<file path="config.mk">
export PLATFORM = ihp-sg13g2
export DESIGN_NAME = apb_rr_master_arbiter
export DESIGN_NICKNAME = d
export VERILOG_FILES = /design/src/rtl/apb_rr_master_arbiter.sv
export SDC_FILE = /design/constraint.sdc
export NUM_CORES = 1
export LEC_CHECK = 0
export BUFFER_PORTS_ARGS = -buffer_cell sg13g2_buf_2
export CORE_MARGIN = 24
export CORE_UTILIZATION = 45
export CTS_CLUSTER_SIZE = 6
export DETAILED_ROUTE_END_ITERATION = 6
export PLACE_DENSITY = 0.83
export SLEW_MARGIN = 30
export SYNTH_ARGS = -nofsm -noshare
export SYNTH_HDL_FRONTEND = slang
export SYNTH_SLANG_ARGS = --single-unit
</file>
<file path="constraint.sdc">
create_clock -name Hclk -period 1.6 [get_ports Hclk]
set_clock_uncertainty 0.05 [all_clocks]
set_input_delay 0.48 -clock Hclk [delete_from_list [all_inputs] [get_ports Hclk]]
set_output_delay 0.48 -clock Hclk [all_outputs]
set_load 0.01 [all_outputs]
</file>
<file path="src/rtl/apb_rr_master_arbiter.sv">
// ---------------------------------------------------------------------------
// apb_rr_master_arbiter
//
// Shares one APB master port between NREQ bridge-side requesters. A
// round-robin arbiter picks a requester. The transfer then runs through the
// APB SETUP and ACCESS phases. Wait states are supported through Pready, and
// a transfer that waits too long is aborted with an error. The peripheral
// select is decoded from the address using the bridge's three-slave map.
//
// Ports:
//   Hclk, Hreset     clock; synchronous active-high reset
//   req              per-requester request, held until the matching done
//   req_addr         packed addresses, requester i at [32*i+31:32*i]
//   req_write        per-requester direction (1 = write)
//   req_wdata        packed write data
//   gnt              one-hot, high while the requester owns APB (SETUP..ACCESS)
//   done             one-hot single-cycle completion pulse
//   err              valid with done: decode miss or timeout
//   rdata            read data, valid with done on reads
//   Pselx..Pwdata    APB master outputs
//   Prdata, Pready   APB slave responses
// ---------------------------------------------------------------------------
module apb_rr_master_arbiter #(
  parameter int NREQ    = 2,
  parameter int TIMEOUT = 16
) (
  input  logic                 Hclk,
  input  logic                 Hreset,
  input  logic [NREQ-1:0]      req,
  input  logic [32*NREQ-1:0]   req_addr,
  input  logic [NREQ-1:0]      req_write,
  input  logic [32*NREQ-1:0]   req_wdata,
  output logic [NREQ-1:0]      gnt,
  output logic [NREQ-1:0]      done,
  output logic                 err,
  output logic [31:0]          rdata,
  output logic [2:0]           Pselx,
  output logic                 Penable,
  output logic                 Pwrite,
  output logic [31:0]          Paddr,
  output logic [31:0]          Pwdata,
  input  logic [31:0]          Prdata,
  input  logic                 Pready
);

  localparam int IW = (NREQ > 2) ? 2 : 1;
  localparam int CW = $clog2(TIMEOUT) + 1;

  typedef enum logic [1:0] {IDLE, SETUP, ACCESS, RESP} state_t;

  state_t            state_reg, state_next;
  logic [NREQ-1:0]   gnt_reg, gnt_next;
  logic [NREQ-1:0]   done_reg, done_next;
  logic              err_reg, err_next;
  logic [31:0]       rdata_reg, rdata_next;
  logic [2:0]        psel_reg, psel_next;
  logic              penable_reg, penable_next;
  logic              pwrite_reg, pwrite_next;
  logic [31:0]       paddr_reg, paddr_next;
  logic [31:0]       pwdata_reg, pwdata_next;
  logic [IW-1:0]     ptr_reg, ptr_next;
  logic [IW-1:0]     idx_reg, idx_next;
  logic [CW-1:0]     count_reg, count_next;

  // Unpacked views of the per-requester buses.
  logic [31:0] addr_arr  [NREQ];
  logic [31:0] wdata_arr [NREQ];

  generate
    for (genvar gi = 0; gi < NREQ; gi++) begin : g_unpack
      assign addr_arr[gi]  = req_addr[32*gi +: 32];
      assign wdata_arr[gi] = req_wdata[32*gi +: 32];
    end
  endgenerate

  // Three 64 MB windows starting at 0x8000_0000. A zero result means a miss.
  function automatic logic [2:0] decode(input logic [31:0] a);
    case (a[31:26])
      6'b100000: decode = 3'b001;
      6'b100001: decode = 3'b010;
      6'b100010: decode = 3'b100;
      default:   decode = 3'b000;
    endcase
  endfunction

  // Round-robin search. It starts at ptr_reg and wraps modulo NREQ.
  // A requester whose done is high this cycle is not eligible.
  logic [NREQ-1:0] eligible;
  logic            win_found;
  logic [IW-1:0]   win_idx;
  int              cand;

  always_comb begin
    eligible  = req & ~done_reg;
    win_found = 1'b0;
    win_idx   = '0;
    cand      = 0;
    for (int k = 0; k < NREQ; k++) begin
      cand = int'(ptr_reg) + k;
      if (cand >= NREQ) cand = cand - NREQ;
      if (!win_found && eligible[cand]) begin
        win_found = 1'b1;
        win_idx   = IW'(cand);
      end
    end
  end

  logic [2:0]      win_sel;
  logic [NREQ-1:0] win_onehot;
  logic [NREQ-1:0] cur_onehot;

  assign win_sel    = decode(addr_arr[win_idx]);
  assign win_onehot = NREQ'(1) << win_idx;
  assign cur_onehot = NREQ'(1) << idx_reg;

  always_comb begin
    state_next   = state_reg;
    gnt_next     = gnt_reg;
    done_next    = '0;       // done and err are single-cycle pulses
    err_next     = 1'b0;
    rdata_next   = rdata_reg;
    psel_next    = psel_reg;
    penable_next = penable_reg;
    pwrite_next  = pwrite_reg;
    paddr_next   = paddr_reg;
    pwdata_next  = pwdata_reg;
    ptr_next     = ptr_reg;
    idx_next     = idx_reg;
    count_next   = count_reg;

    case (state_reg)
      IDLE: begin
        if (win_found) begin
          idx_next = win_idx;
          ptr_next = (int'(win_idx) + 1 == NREQ) ? '0 : IW'(int'(win_idx) + 1);
          if (win_sel != 3'b000) begin
            state_next  = SETUP;
            psel_next   = win_sel;
            paddr_next  = addr_arr[win_idx];
            pwrite_next = req_write[win_idx];
            pwdata_next = wdata_arr[win_idx];
            gnt_next    = win_onehot;
          end else begin
            // A decode miss completes with an error and starts no APB cycle.
            state_next = RESP;
            done_next  = win_onehot;
            err_next   = 1'b1;
          end
        end
      end

      SETUP: begin
        state_next   = ACCESS;
        penable_next = 1'b1;
        count_next   = '0;
      end

      ACCESS: begin
        count_next = count_reg + 1'b1;
        if (Pready || (count_reg == CW'(TIMEOUT - 1))) begin
          state_next   = RESP;
          done_next    = cur_onehot;
          err_next     = ~Pready;
          psel_next    = 3'b000;
          penable_next = 1'b0;
          gnt_next     = '0;
          count_next   = '0;
          if (Pready && !pwrite_reg) rdata_next = Prdata;
        end
      end

      RESP: begin
        state_next = IDLE;
        count_next = '0;
      end

      default: state_next = IDLE;
    endcase
  end

  always_ff @(posedge Hclk) begin
    if (Hreset) begin
      state_reg   <= IDLE;
      gnt_reg     <= '0;
      done_reg    <= '0;
      err_reg     <= 1'b0;
      rdata_reg   <= '0;
      psel_reg    <= 3'b000;
      penable_reg <= 1'b0;
      pwrite_reg  <= 1'b0;
      paddr_reg   <= '0;
      pwdata_reg  <= '0;
      ptr_reg     <= '0;
      idx_reg     <= '0;
      count_reg   <= '0;
    end else begin
      state_reg   <= state_next;
      gnt_reg     <= gnt_next;
      done_reg    <= done_next;
      err_reg     <= err_next;
      rdata_reg   <= rdata_next;
      psel_reg    <= psel_next;
      penable_reg <= penable_next;
      pwrite_reg  <= pwrite_next;
      paddr_reg   <= paddr_next;
      pwdata_reg  <= pwdata_next;
      ptr_reg     <= ptr_next;
      idx_reg     <= idx_next;
      count_reg   <= count_next;
    end
  end

  assign gnt     = gnt_reg;
  assign done    = done_reg;
  assign err     = err_reg;
  assign rdata   = rdata_reg;
  assign Pselx   = psel_reg;
  assign Penable = penable_reg;
  assign Pwrite  = pwrite_reg;
  assign Paddr   = paddr_reg;
  assign Pwdata  = pwdata_reg;

endmodule

</file>
==> results summary, run 1 <==
dfrbpq_1 is the most common cell in the netlist. Setup repair after global routing left no endpoint under its margin. The final reports fail on max-fanout violations. Headroom to the max-slew limit came out at 88.8%. The area share of the largest cell type after synthesis is between 40 and 50%. The class of the worst hold path is reg2reg. In this run the cell area of the synthesized design comes to about 0.011 sq mm. The final weighted congestion in routability-driven placement is about 0.6.

Entering global routing, the biggest net connects 17 pins. The DRC violation total after the first TritonRoute iteration came out at a little over 200. The number of detailed-route iterations in the first pass came out at 4. The dominant register cell in the synthesized netlist is dfrbpq_1. The mean routed wirelength per cell came out at between 20 and 30 um. The synthesis warning total came out at 1. Of all nets on the critical path, the largest fanout is 8. In the routed layout, each cell is associated on average with a via count of between 5 and 6. The number of max-fanout violations in the final report came to 1. Summed over all layers, the routed wires come to between 30 and 40 mm. The number of max-slew violations in the final report is 0. The CTS sink count is 115. The flow ran to the end, but the final reports show violations. After synthesis, flip-flops and latches occupy between 40% and 50% of the total area. The H-tree generated during clock tree synthesis spans 5 levels. The number of tap cells added at floorplan is 0. The top achievable clock speed is around 740 MHz. The worst setup path is launched from a flop. The data arrival time of the critical path is around 1.5 ns. The via count is ~6000. The final core area utilization came out at 67.5%. Global routing used 9.13% of the available tracks across all layers. After synthesis, the cell types taking the most area are dfrbpq_1 (49%), mux2_1 (11%), a21oi_1 (8.3%). The total power density per cell area came out at 551 mW/mm^2. Buffers inserted during clock tree synthesis total between 40 and 50. The count of boundary I/O pins came out at around 270. The die is around 210 um tall.

The number of antenna violations at the first check in global routing is 0. Timing analysis after detailed placement gives a worst setup slack of -0.0985 ns. Setup violations remaining at the end of the flow were counted as 0. Once the clock tree was built, the resizer swapped 0 gates to a different size. The cell taking the most area after synthesis is dfrbpq_1. The overall die width is 208 um.

The reported max-cap violation count is 0. The area growth from synthesis to layout came out at 45.3%. The final routed DRC violation total is 0.

The clock tree from TritonCTS is done. The worst-margin pin slew is approximately 0.28 ns. The post-CTS repair timing setup buffer count came out at 0.

The synthesized area per cell came out at between 15 and 20 sq um. The count of port buffers added during placement is between 200 and 300. For this configuration, the core starts out at a cell density of 46.4%.

By startpoint and endpoint, the worst setup path is classified as reg2reg. In this run the core area contains between 40 and 50 standard-cell rows. The residual overflow from global routing is 0. The area of the placeable core is between 0.02 and 0.025 sq mm. The number of global-route vias before repair is approximately 6300. The overall power is 9.19 mW. In this run the deepest clock path goes through 3 buffers. The clock-pin slew of the registers on the worst-case setup and hold paths came out at 0.02 ns. The share of cells above drive strength 1 is 36.8%. Synthesis produced a netlist whose cell count is around 640. Counting distinct cell types in the post-synthesis netlist gives 33. For the worst setup path, the data required time is between 1.5 and 2 ns. In this run, post-CTS hold repair placed 0 buffers. The count of final hold-check violations came out at 0. The tree is rooted in a buf_8. Detailed placement ended at an HPWL of between 20 and 25 mm. The antenna violation net count after detailed routing is 0. The worst-case IR drop observed on VDD is a little over 8 mV. The net total in the final layout came out at about 1300. The worst slack on hold paths is approximately 0.22 ns. The standby leakage power came out at ~630 nW.

The worst setup path is captured at a flop. Synthesis inferred roughly 120 register bits. Clock latency on the worst-skew pair, taken at its later pin, is roughly 0.36 ns. The worst setup slack for register-to-register paths came out at between 0.2 and 0.3 ns. The commonest cells after synthesis are dfrbpq_1 (115), a21oi_1 (105), nor3_1 (92). The worst setup slack after layout is 0.255 ns. The period utilization came out at 84.0%. The wire length of the first global-routing pass is 44.5 mm.

The overall die area came out at approximately 0.043 sq mm. After routing, the total negative slack on setup checks comes to 0 ns. The final antenna diode count is 0. The shortest period the worst path allows is roughly 1.3 ns.
## cells by family after synthesis
group | Yosys count | share of synthesized area [%]
and+or+nand+nor | 257 | 21.8
AOI/OAI and AO/OA | 121 | 9.87
DFF | 115 | 49.1
buffers and inverters | 74 | 8.57
muxes | 67 | 10.6
other | 1 | 0.0633
## placed cells by master (no fill, tap or decap)
| cell | count |
|---|---|
| buf_2 | 295 |
| dfrbpq_1 | 115 |
| tiehi | 115 |
| a21oi_1 | 105 |
| nor3_1 | 92 |
| nand2_1 | 73 |
| mux2_1 | 67 |
| buf_1 | 54 |
| buf_8 | 51 |
| nor3_2 | 38 |
| inv_1 | 27 |
| buf_16 | 19 |
| nor2_1 | 15 |
| nand2b_1 | 7 |
| nor2b_1 | 7 |
| o21ai_1 | 7 |
| buf_4 | 5 |
| and2_1 | 4 |
| nand4_1 | 4 |
| or3_1 | 3 |
| nand3_1 | 3 |
| a22oi_1 | 3 |
| nor2_2 | 2 |
| or2_1 | 2 |
| and3_1 | 2 |
| a21oi_2 | 2 |
| a21o_1 | 2 |
| a221oi_1 | 2 |
| nand2b_2 | 1 |
| nor2b_2 | 1 |
| and4_1 | 1 |
| nor4_1 | 1 |
| nand3b_1 | 1 |
## stage by stage
stage / cells / instance area, sq um
global route: 1126 / 16700
floorplan: 749 / 12300
CTS: 1126 / 16700
detailed placement: 1064 / 15100
global placement: 1064 / 15100
finish: 1126 / 16700
## cell type report
type                       instances  area, sq um
fill                            1203         8030
sequential                       115         5630
multi-input combinational        445         4840
timing repair buffer             375         3700
clock buffer                      49         1500
tie                              115          835
inverter                          14         76.2
clock inverter                    13         70.8
## power breakdown
group | internal [mW] | switching (mW)
sequential | 4.03 | 0.0357
combinational | 0.489 | 0.497
clock | 2.98 | 1.16
## layer usage
layer / track usage [%] / routed length, um / vias up
Metal2: 21.9 / 15900 / 2607
Metal3: 15.2 / 13900 / 49
Metal5: 0 / 0 / -
Metal4: 0.113 / 249 / 0
Metal1: - / - / 3172
## path summary, 6_finish.rpt
kind | from | end | cells past startpoint
setup / recovery | done[1]$_SDFF_PP0_ | Pwdata[20]$_SDFFE_PP0P_ | 8
hold / removal | count_reg[4]$_SDFFE_PP0P_ | count_reg[4]$_SDFFE_PP0P_ | 2
setup reg to reg | done[1]$_SDFF_PP0_ | Pwdata[20]$_SDFFE_PP0P_ | 8
hold reg to reg | count_reg[4]$_SDFFE_PP0P_ | count_reg[4]$_SDFFE_PP0P_ | 2
## critical path, cell delays in order, from the launching register on
cell and delay, ns:
dfrbpq_1 0.18, nand2b_2 0.13, a21oi_2 0.15, buf_1 0.17, buf_8 0.11, buf_1 0.09, mux2_1 0.17, nor3_1 0.12
nor3_1 0.06
No activity file was read; power rests on OpenSTA's default activity.
==> run 2: changes to the inputs <==
- PLACE_DENSITY: 0.83 -> 0.86
- clock period: 1.6 -> 1.2 ns (I/O delays scaled with it)
==> run 2 against run 1 <==
  * The flow finishes with violations (max-fanout violations, negative setup slack)
  * Fmax up 7.3%
  * Die area unchanged
  * Register-to-register slack worse by 0.31 ns
  * Global-route usage up 0.52 points
  * Clock power up 34%
  * Critical path type unchanged
  * Largest power group unchanged
==> results summary, run 2 (synthesis gave the netlist of run 1 again) <==
The run finished, with violations left. The checks that failed: max-fanout violations, negative setup slack. Leaving out fill and tap cells, the most frequent cells in the layout are buf_2 (293), tiehi (115), dfrbpq_1 (114), a21oi_1 (80), buf_8 (72). The count of final hold-check violations was 0 (unchanged). The Metal3 layer wire length in the routed design came out at 14.9 mm (+6.9%).

The switching part of the total is 19.0% (+0.64 points). The global-route usage over all layers came out at 9.65% (+0.52 points). The largest net degree at the start of global routing was 17 (unchanged). The number of detailed-route iterations in the first pass is 5 (+1).

The count of port buffers added during placement is 272 (unchanged). The tree is rooted in a buf_8. The mean routed wirelength per cell is 28.4 um (+6.1%). The via count is 6254 (+7.3%). The worst setup slack for register-to-register paths is -0.05 ns (-0.31 ns).

The total power density per cell area is 706 mW/mm^2 (+28%). The internal power summed over all cells came out at 10.1 mW (+35%). The worst setup slack after placement came out at -0.361 ns (-0.263 ns). The number of tap cells added at floorplan is 0 (unchanged). The DRC violation total after the first TritonRoute iteration was 315 (+53%).

The area of the placeable core came out at 0.0247 sq mm (unchanged). The combinational power share is 12.4% (+1.7 points). The final weighted congestion in routability-driven placement came out at 0.599 (+0.69%).

The amount of wire on Metal4 after detailed routing is 830 um (+230%). The post-layout instance area came out at 0.0178 sq mm (+6.5%). The source-to-sink clock delay at the later pin of the worst-skew pair is 0.37 ns (about the same). Setup repair after global routing could not meet its margin everywhere. The worst reg-to-reg path cell count is 9 (+1). The critical path is of the reg2reg type.

The share of total power in sequential cells is 43.3% (-0.9 points). The area growth from synthesis to layout came out at 54.8%. The data arrival time of the critical path was 1.42 ns (-0.11 ns). The number of max-fanout violations in the final report came to 1 (unchanged). The number of antenna violations at the first check in global routing came out at 0 (unchanged). The highest fanout seen on the critical path came to 7 (-1). The kind of start point of the critical path is a flop. The worst slew slack as a fraction of its limit was 92.4% (+3.6 points). The number of buffers on the longest clock path came out at 3 (unchanged). The number of core rows came to 41 (unchanged). The count of filler cells inserted in the layout came to 1069 (-11%).

The overall die width came to 208 um (unchanged). The clock tree from TritonCTS is done. The number of global-route vias before repair is 6540 (+3.4%). The clock share of power was 44.3% (-0.7 points). The total routed wire length on the Metal2 layer is 17.3 mm (+8.8%).

The number of instances on the worst hold path came out at 3 (+1). The reported max-cap violation count is 0 (unchanged). The standby leakage power is 595 nW (-5.2%). The worst setup slack after layout is -0.0534 ns (-0.309 ns).

The worst-margin pin slew came out at 0.190 ns (-0.0910 ns). STA classifies the critical path endpoint as a flop. The clock-pin slew of the registers on the worst-case setup and hold paths came to 0.02 ns (about the same). The required time at the endpoint of the critical path is 1.37 ns (-0.42 ns). The effective utilization at floorplan came out at 46.4% (unchanged). The top achievable clock speed was 798 MHz (+7.3%). In this run the critical register-to-register path is captured at Pwdata[20]$_SDFFE_PP0P_. The total clock buffers created by CTS is 49 (unchanged). The placed wire-length estimate came out at 25.9 mm (+5.0%). The startpoint identified for the worst register-to-register timing path is done[1]$_SDFF_PP0_. The final antenna diode count came out at 0 (unchanged). The final-report setup violation count came out at 32 (+32). The residual overflow from global routing is 0 (unchanged). The largest voltage drop on the vdd net is 12.7 mV (+54%). The post-place instance area came out at 0.0154 sq mm (+2.3%). The total area of multi-input combinational cells is 0.00524 sq mm (+8.2%). The die height came out at 208 um (unchanged). The worst-case hold path end point is rdata[2]$_SDFFE_PP0P_.

The period utilization is 104% (+20 points). The CTS sink count is 115 (unchanged). The per-cell via count in the routed design came out at 5.37 (+3.7%).

The storage element area is 0.00564 sq mm (about the same). The total wire length after detailed routing came out at 33.0 mm (+9.8%). The reported net switching power is 2.39 mW (+41%). The overall die area is 0.0431 sq mm (unchanged). The final routed DRC violation total came out at 0 (unchanged). The shortest period the worst path allows is 1.25 ns (-0.0912 ns). The library cell used most frequently in the layout, excluding fill and tap cells, is buf_2.

The worst slack on hold paths was 0.113 ns (-0.107 ns). The count of boundary I/O pins is 273 (unchanged). The wire length of the first global-routing pass came out at 46.7 mm (+4.9%).

The number of max-slew violations in the final report is 0 (unchanged). The net total in the final layout came out at 1321 (+3.0%). The path class of the tightest hold or removal check is in2reg.

The startpoint identified for the worst hold timing path is Prdata[2]. The H-tree depth is 5 (unchanged). The antenna violation net count after detailed routing is 0 (unchanged). The share of cells above drive strength 1 came to 43.6% (+6.8 points).
## run 2: cell types whose count changed in the layout (fill, tap and decap cells not counted), sizes merged
cell  before  now
buf      424  463
## run 2: stage by stage
step	TNS, ns	utilization [%]	power, mW	instances
after floorplan	-4.10	-	6.24	749
after global placement	-18.90	62.5	6.80	1094
after detailed placement	-21.15	62.5	6.84	1094
after CTS	-0.139	69.8	12.4	1159
after global routing	-4.98	71.9	12.9	1165
final	-0.629	71.9	12.5	1165
## run 2: critical path, cell delays in order, from the launching register on
cell and delay, ns:
dfrbpq_1 0.17, nand2b_2 0.11, buf_1 0.08, buf_1 0.09
nand2_2 0.06, and2_2 0.15, buf_8 0.10, buf_8 0.08
a21oi_1 0.08, nor3_1 0.13
## run 2: timing repair
item,in CTS,in global routing
endpoints found under the setup margin,64,74
gates resized for setup,25,75
hold endpoints to repair,0,0
hold buffers,0,0
setup buffers,3,6
pin swaps,4,11
## run 2: metal layers
metal | GRT usage (%) | up-vias | part of all wire [%]
Metal4 | 0.103 | 0 | 2.5
Metal2 | 23.4 | 2858 | 52
Metal5 | 0 | - | 0
Metal1 | - | 3257 | -
Metal3 | 15.9 | 139 | 45
## run 2: worst max-delay path by stage
| stage | slack [ns] | from | end | cells after the start |
|---|---|---|---|---|
| after detailed placement | -0.36 | req[0] | Pwdata[18]$_SDFFE_PP0P_ | 8 |
| after CTS | -0.03 | done[0]$_SDFF_PP0_ | Pwdata[18]$_SDFFE_PP0P_ | 8 |
| after global placement | -0.31 | req[0] | Pwdata[13]$_SDFFE_PP0P_ | 8 |
| after global routing | -0.15 | done[1]$_SDFF_PP0_ | Pwdata[20]$_SDFFE_PP0P_ | 9 |
| final | -0.05 | done[1]$_SDFF_PP0_ | Pwdata[20]$_SDFFE_PP0P_ | 9 |
| after floorplan | -0.07 | req_addr[28] | done[1]$_SDFF_PP0_ | 8 |
## run 2: final cells by class
type | count | share of cell area [%]
clock inverters | 13 | 0.399
tie cells | 115 | 4.70
flip-flops and latches | 115 | 31.7
inverters | 14 | 0.429
clock buffers | 49 | 8.47
repair buffers | 414 | 24.7
multi-input cells | 445 | 29.5
## run 2: power by group through the flow
stage | sequential [mW] | combinational [mW] | clock, mW
4_1_cts | 5.42 | 1.43 | 5.59
6_report | 5.42 | 1.56 | 5.55
3_3_place_gp | 5.45 | 1.36 | 0
3_5_place_dp | 5.46 | 1.38 | 0
2_1_floorplan | 5.47 | 0.775 | 0
5_1_grt | 5.43 | 1.67 | 5.81
==> run 3: changes to the inputs <==
- SKIP_LAST_GASP: not set -> 1
==> run 3 against run 2 <==
  * The flow still finishes with violations (max-fanout violations, negative setup slack)
  * Cell count about the same
  * Critical path depth unchanged
  * Non-clock buffer count up 1
  * Global-route usage about the same
  * Largest cell class unchanged
==> results summary, run 3 (synthesis gave the netlist of run 1 again) <==
The flow ran to the end, but the final reports show violations. The final reports fail on max-fanout violations, negative setup slack. The worst-margin pin slew was 0.195 ns (+0.00454 ns). The count of filler cells inserted in the layout came out at 1079 (+0.94%). The highest fanout seen on the critical path is 8 (+1).

STA classifies the critical path startpoint as a flop. In this run the worst hold path is classified as in2reg. The wire length of the first global-routing pass came out at 46.6 mm (-0.20%).

The largest voltage drop on the vdd net came out at 9.87 mV (-22%). The total clock buffers created by CTS is 49 (unchanged). The top achievable clock speed is 784 MHz (-1.7%). The standby leakage power is 595 nW (about the same). The number of detailed-route iterations in the first pass is 4 (-1).

TritonCTS built the clock tree. The die height came out at 208 um (unchanged). The area growth from synthesis to layout came out at 54.1%. The share of total power in sequential cells was 43.3% (about the same). The share of cells above drive strength 1 was 43.5% (-0.12 points). The final-report setup violation count came out at 59 (+84%).

In the layout the commonest cells are buf_2 (291), tiehi (115), dfrbpq_1 (114), a21oi_1 (82), nor3_2 (72). The library cell used most frequently in the layout, excluding fill and tap cells, is buf_2. The placed instance count came to 1094 (unchanged). The reported max-cap violation count came to 0 (unchanged). The area of the placeable core came out at 0.0247 sq mm (unchanged). The number of max-fanout violations in the final report came to 1 (unchanged). The number of tap cells added at floorplan came out at 0 (unchanged).

The via count was 6308 (+0.86%). The final antenna diode count was 0 (unchanged). The number of buffers on the longest clock path is 3 (unchanged). The DRC violation total after the first TritonRoute iteration came out at 308 (-2.2%). The H-tree depth came out at 5 (unchanged). The count of port buffers added during placement came to 272 (unchanged). The element type at the critical path end is a flop.

The residual overflow from global routing is 0 (unchanged). Setup repair after global routing could not meet its margin everywhere. The count of hold buffers inserted by post-cts repair came out at 0 (unchanged). The clock-pin slew of the registers on the worst-case setup and hold paths is 0.02 ns (about the same). The total power density per cell area came to 708 mW/mm^2 (+0.25%).

The worst setup slack after layout came to -0.0750 ns (-0.0217 ns). The number of core rows came to 41 (unchanged). By startpoint and endpoint, the worst setup path is classified as reg2reg. The net total in the final layout came out at 1322 (+0.076%). The shortest period the worst path allows came out at 1.28 ns (+0.0217 ns). The source-to-sink clock delay at the later pin of the worst-skew pair came out at 0.37 ns (about the same). The overall power came to 12.5 mW (-0.19%). The worst slew slack as a fraction of its limit is 92.2% (-0.18 points).

The overall die area came to 0.0431 sq mm (unchanged). The internal power summed over all cells is 10.1 mW (about the same). The data arrival time of the critical path came out at 1.47 ns (+0.05 ns). The effective utilization at floorplan is 46.4% (unchanged).

The required time at the endpoint of the critical path came out at 1.39 ns (+0.02 ns). The global-route usage over all layers is 9.62% (-0.025 points). The CTS sink count is 115 (unchanged). The number of antenna violations at the first check in global routing was 0 (unchanged).

The final routed DRC violation total came out at 0 (unchanged). The accumulated negative setup slack is -1.27 ns (-0.644 ns). The final weighted congestion in routability-driven placement came out at 0.599 (unchanged). The storage element area is 0.00564 sq mm (unchanged). The period utilization came to 106% (+1.8 points).

The root cell of the clock tree is buf_8. The overall die width is 208 um (unchanged). The total wire length after detailed routing came out at 33.0 mm (-0.16%). The count of final hold-check violations came out at 0 (unchanged).

The per-cell via count in the routed design is 5.41 (+0.78%). The switching part of the total came out at 19.0% (-0.081 points). The placed wire-length estimate came out at 25.9 mm (unchanged). The post-layout instance count excluding filler cells came out at 1166 (+0.086%). The combinational power share is 12.4% (about the same).

The total area of multi-input combinational cells came out at 0.00524 sq mm (unchanged). The number of max-slew violations in the final report came out at 0 (unchanged). The number of global-route vias before repair is 6546 (+0.092%).

The mean routed wirelength per cell is 28.3 um (-0.25%). The count of boundary I/O pins was 273 (unchanged). The largest net degree at the start of global routing is 17 (unchanged). The antenna violation net count after detailed routing came to 0 (unchanged).

The reported net switching power came out at 2.37 mW (-0.62%). The clock share of power came to 44.3% (about the same).
## run 3: changes by cell type in the layout (fill, tap and decap cells not counted), sizes merged
cell | before | now
buf | 463 | 464
## run 3: power by group through the flow
stage / combinational, mW / clock, mW / sequential [mW]
floorplan: 0.775 / 0 / 5.47
global placement: 1.36 / 0 / 5.45
detailed placement: 1.38 / 0 / 5.46
CTS: 1.43 / 5.59 / 5.42
global route: 1.66 / 5.79 / 5.43
finish: 1.55 / 5.54 / 5.42
## run 3: what timing repair did
item                       4_1_cts  5_1_grt
setup buffers                    3        7
setup endpoints to repair       64       74
resized for setup               23       69
pin swaps                        4       10
## run 3: critical path: stages, from the launching register on
cell      delay, ns
dfrbpq_1       0.17
nand2b_2       0.11
buf_1          0.08
buf_1          0.09
nand2_2        0.07
nand2_2        0.14
buf_8          0.14
buf_4          0.11
nor3_2         0.14
nor3_2         0.06
## run 3: per-stage QoR
| stage | hold slack, ns | utilization [%] | instance area (sq um) | setup WS, ns |
|---|---|---|---|---|
| 6_report | 0.114 | 71.6 | 17700 | -0.0750 |
| 2_1_floorplan | 0.204 | - | 12400 | -0.0721 |
| 4_1_cts | 0.0862 | 69.7 | 17200 | -0.0313 |
| 5_1_grt | 0.0765 | 71.6 | 17700 | -0.126 |
| 3_3_place_gp | 0.213 | 62.5 | 15400 | -0.310 |
| 3_5_place_dp | 0.219 | 62.5 | 15400 | -0.361 |
## run 3: area by class of cell
class,count,share of cell area [%]
sequential,115,31.9
multi-input combinational,445,29.7
timing repair buffer,415,24.4
clock buffer,49,8.51
tie,115,4.72
inverter,14,0.431
clock inverter,13,0.400
## run 3: worst paths after layout
kind	start	endpoint	slack [ns]	cells after the start
worst min-delay path	Prdata[2]	rdata[2]$_SDFFE_PP0P_	0.11	3
worst max register to register	done[1]$_SDFF_PP0_	Paddr[10]$_SDFFE_PP0P_	-0.08	9
worst min register to register	Paddr[30]$_SDFFE_PP0P_	Paddr[30]$_SDFFE_PP0P_	0.22	2
worst max-delay path	done[1]$_SDFF_PP0_	Paddr[10]$_SDFFE_PP0P_	-0.08	9
## run 3: layer usage
metal   wire, um  GRT usage (%)  vias up
Metal5         0              0        -
Metal4       932          0.103        0
Metal3     15000           15.9      141
Metal2     17000           23.2     2904
Metal1         -              -     3263
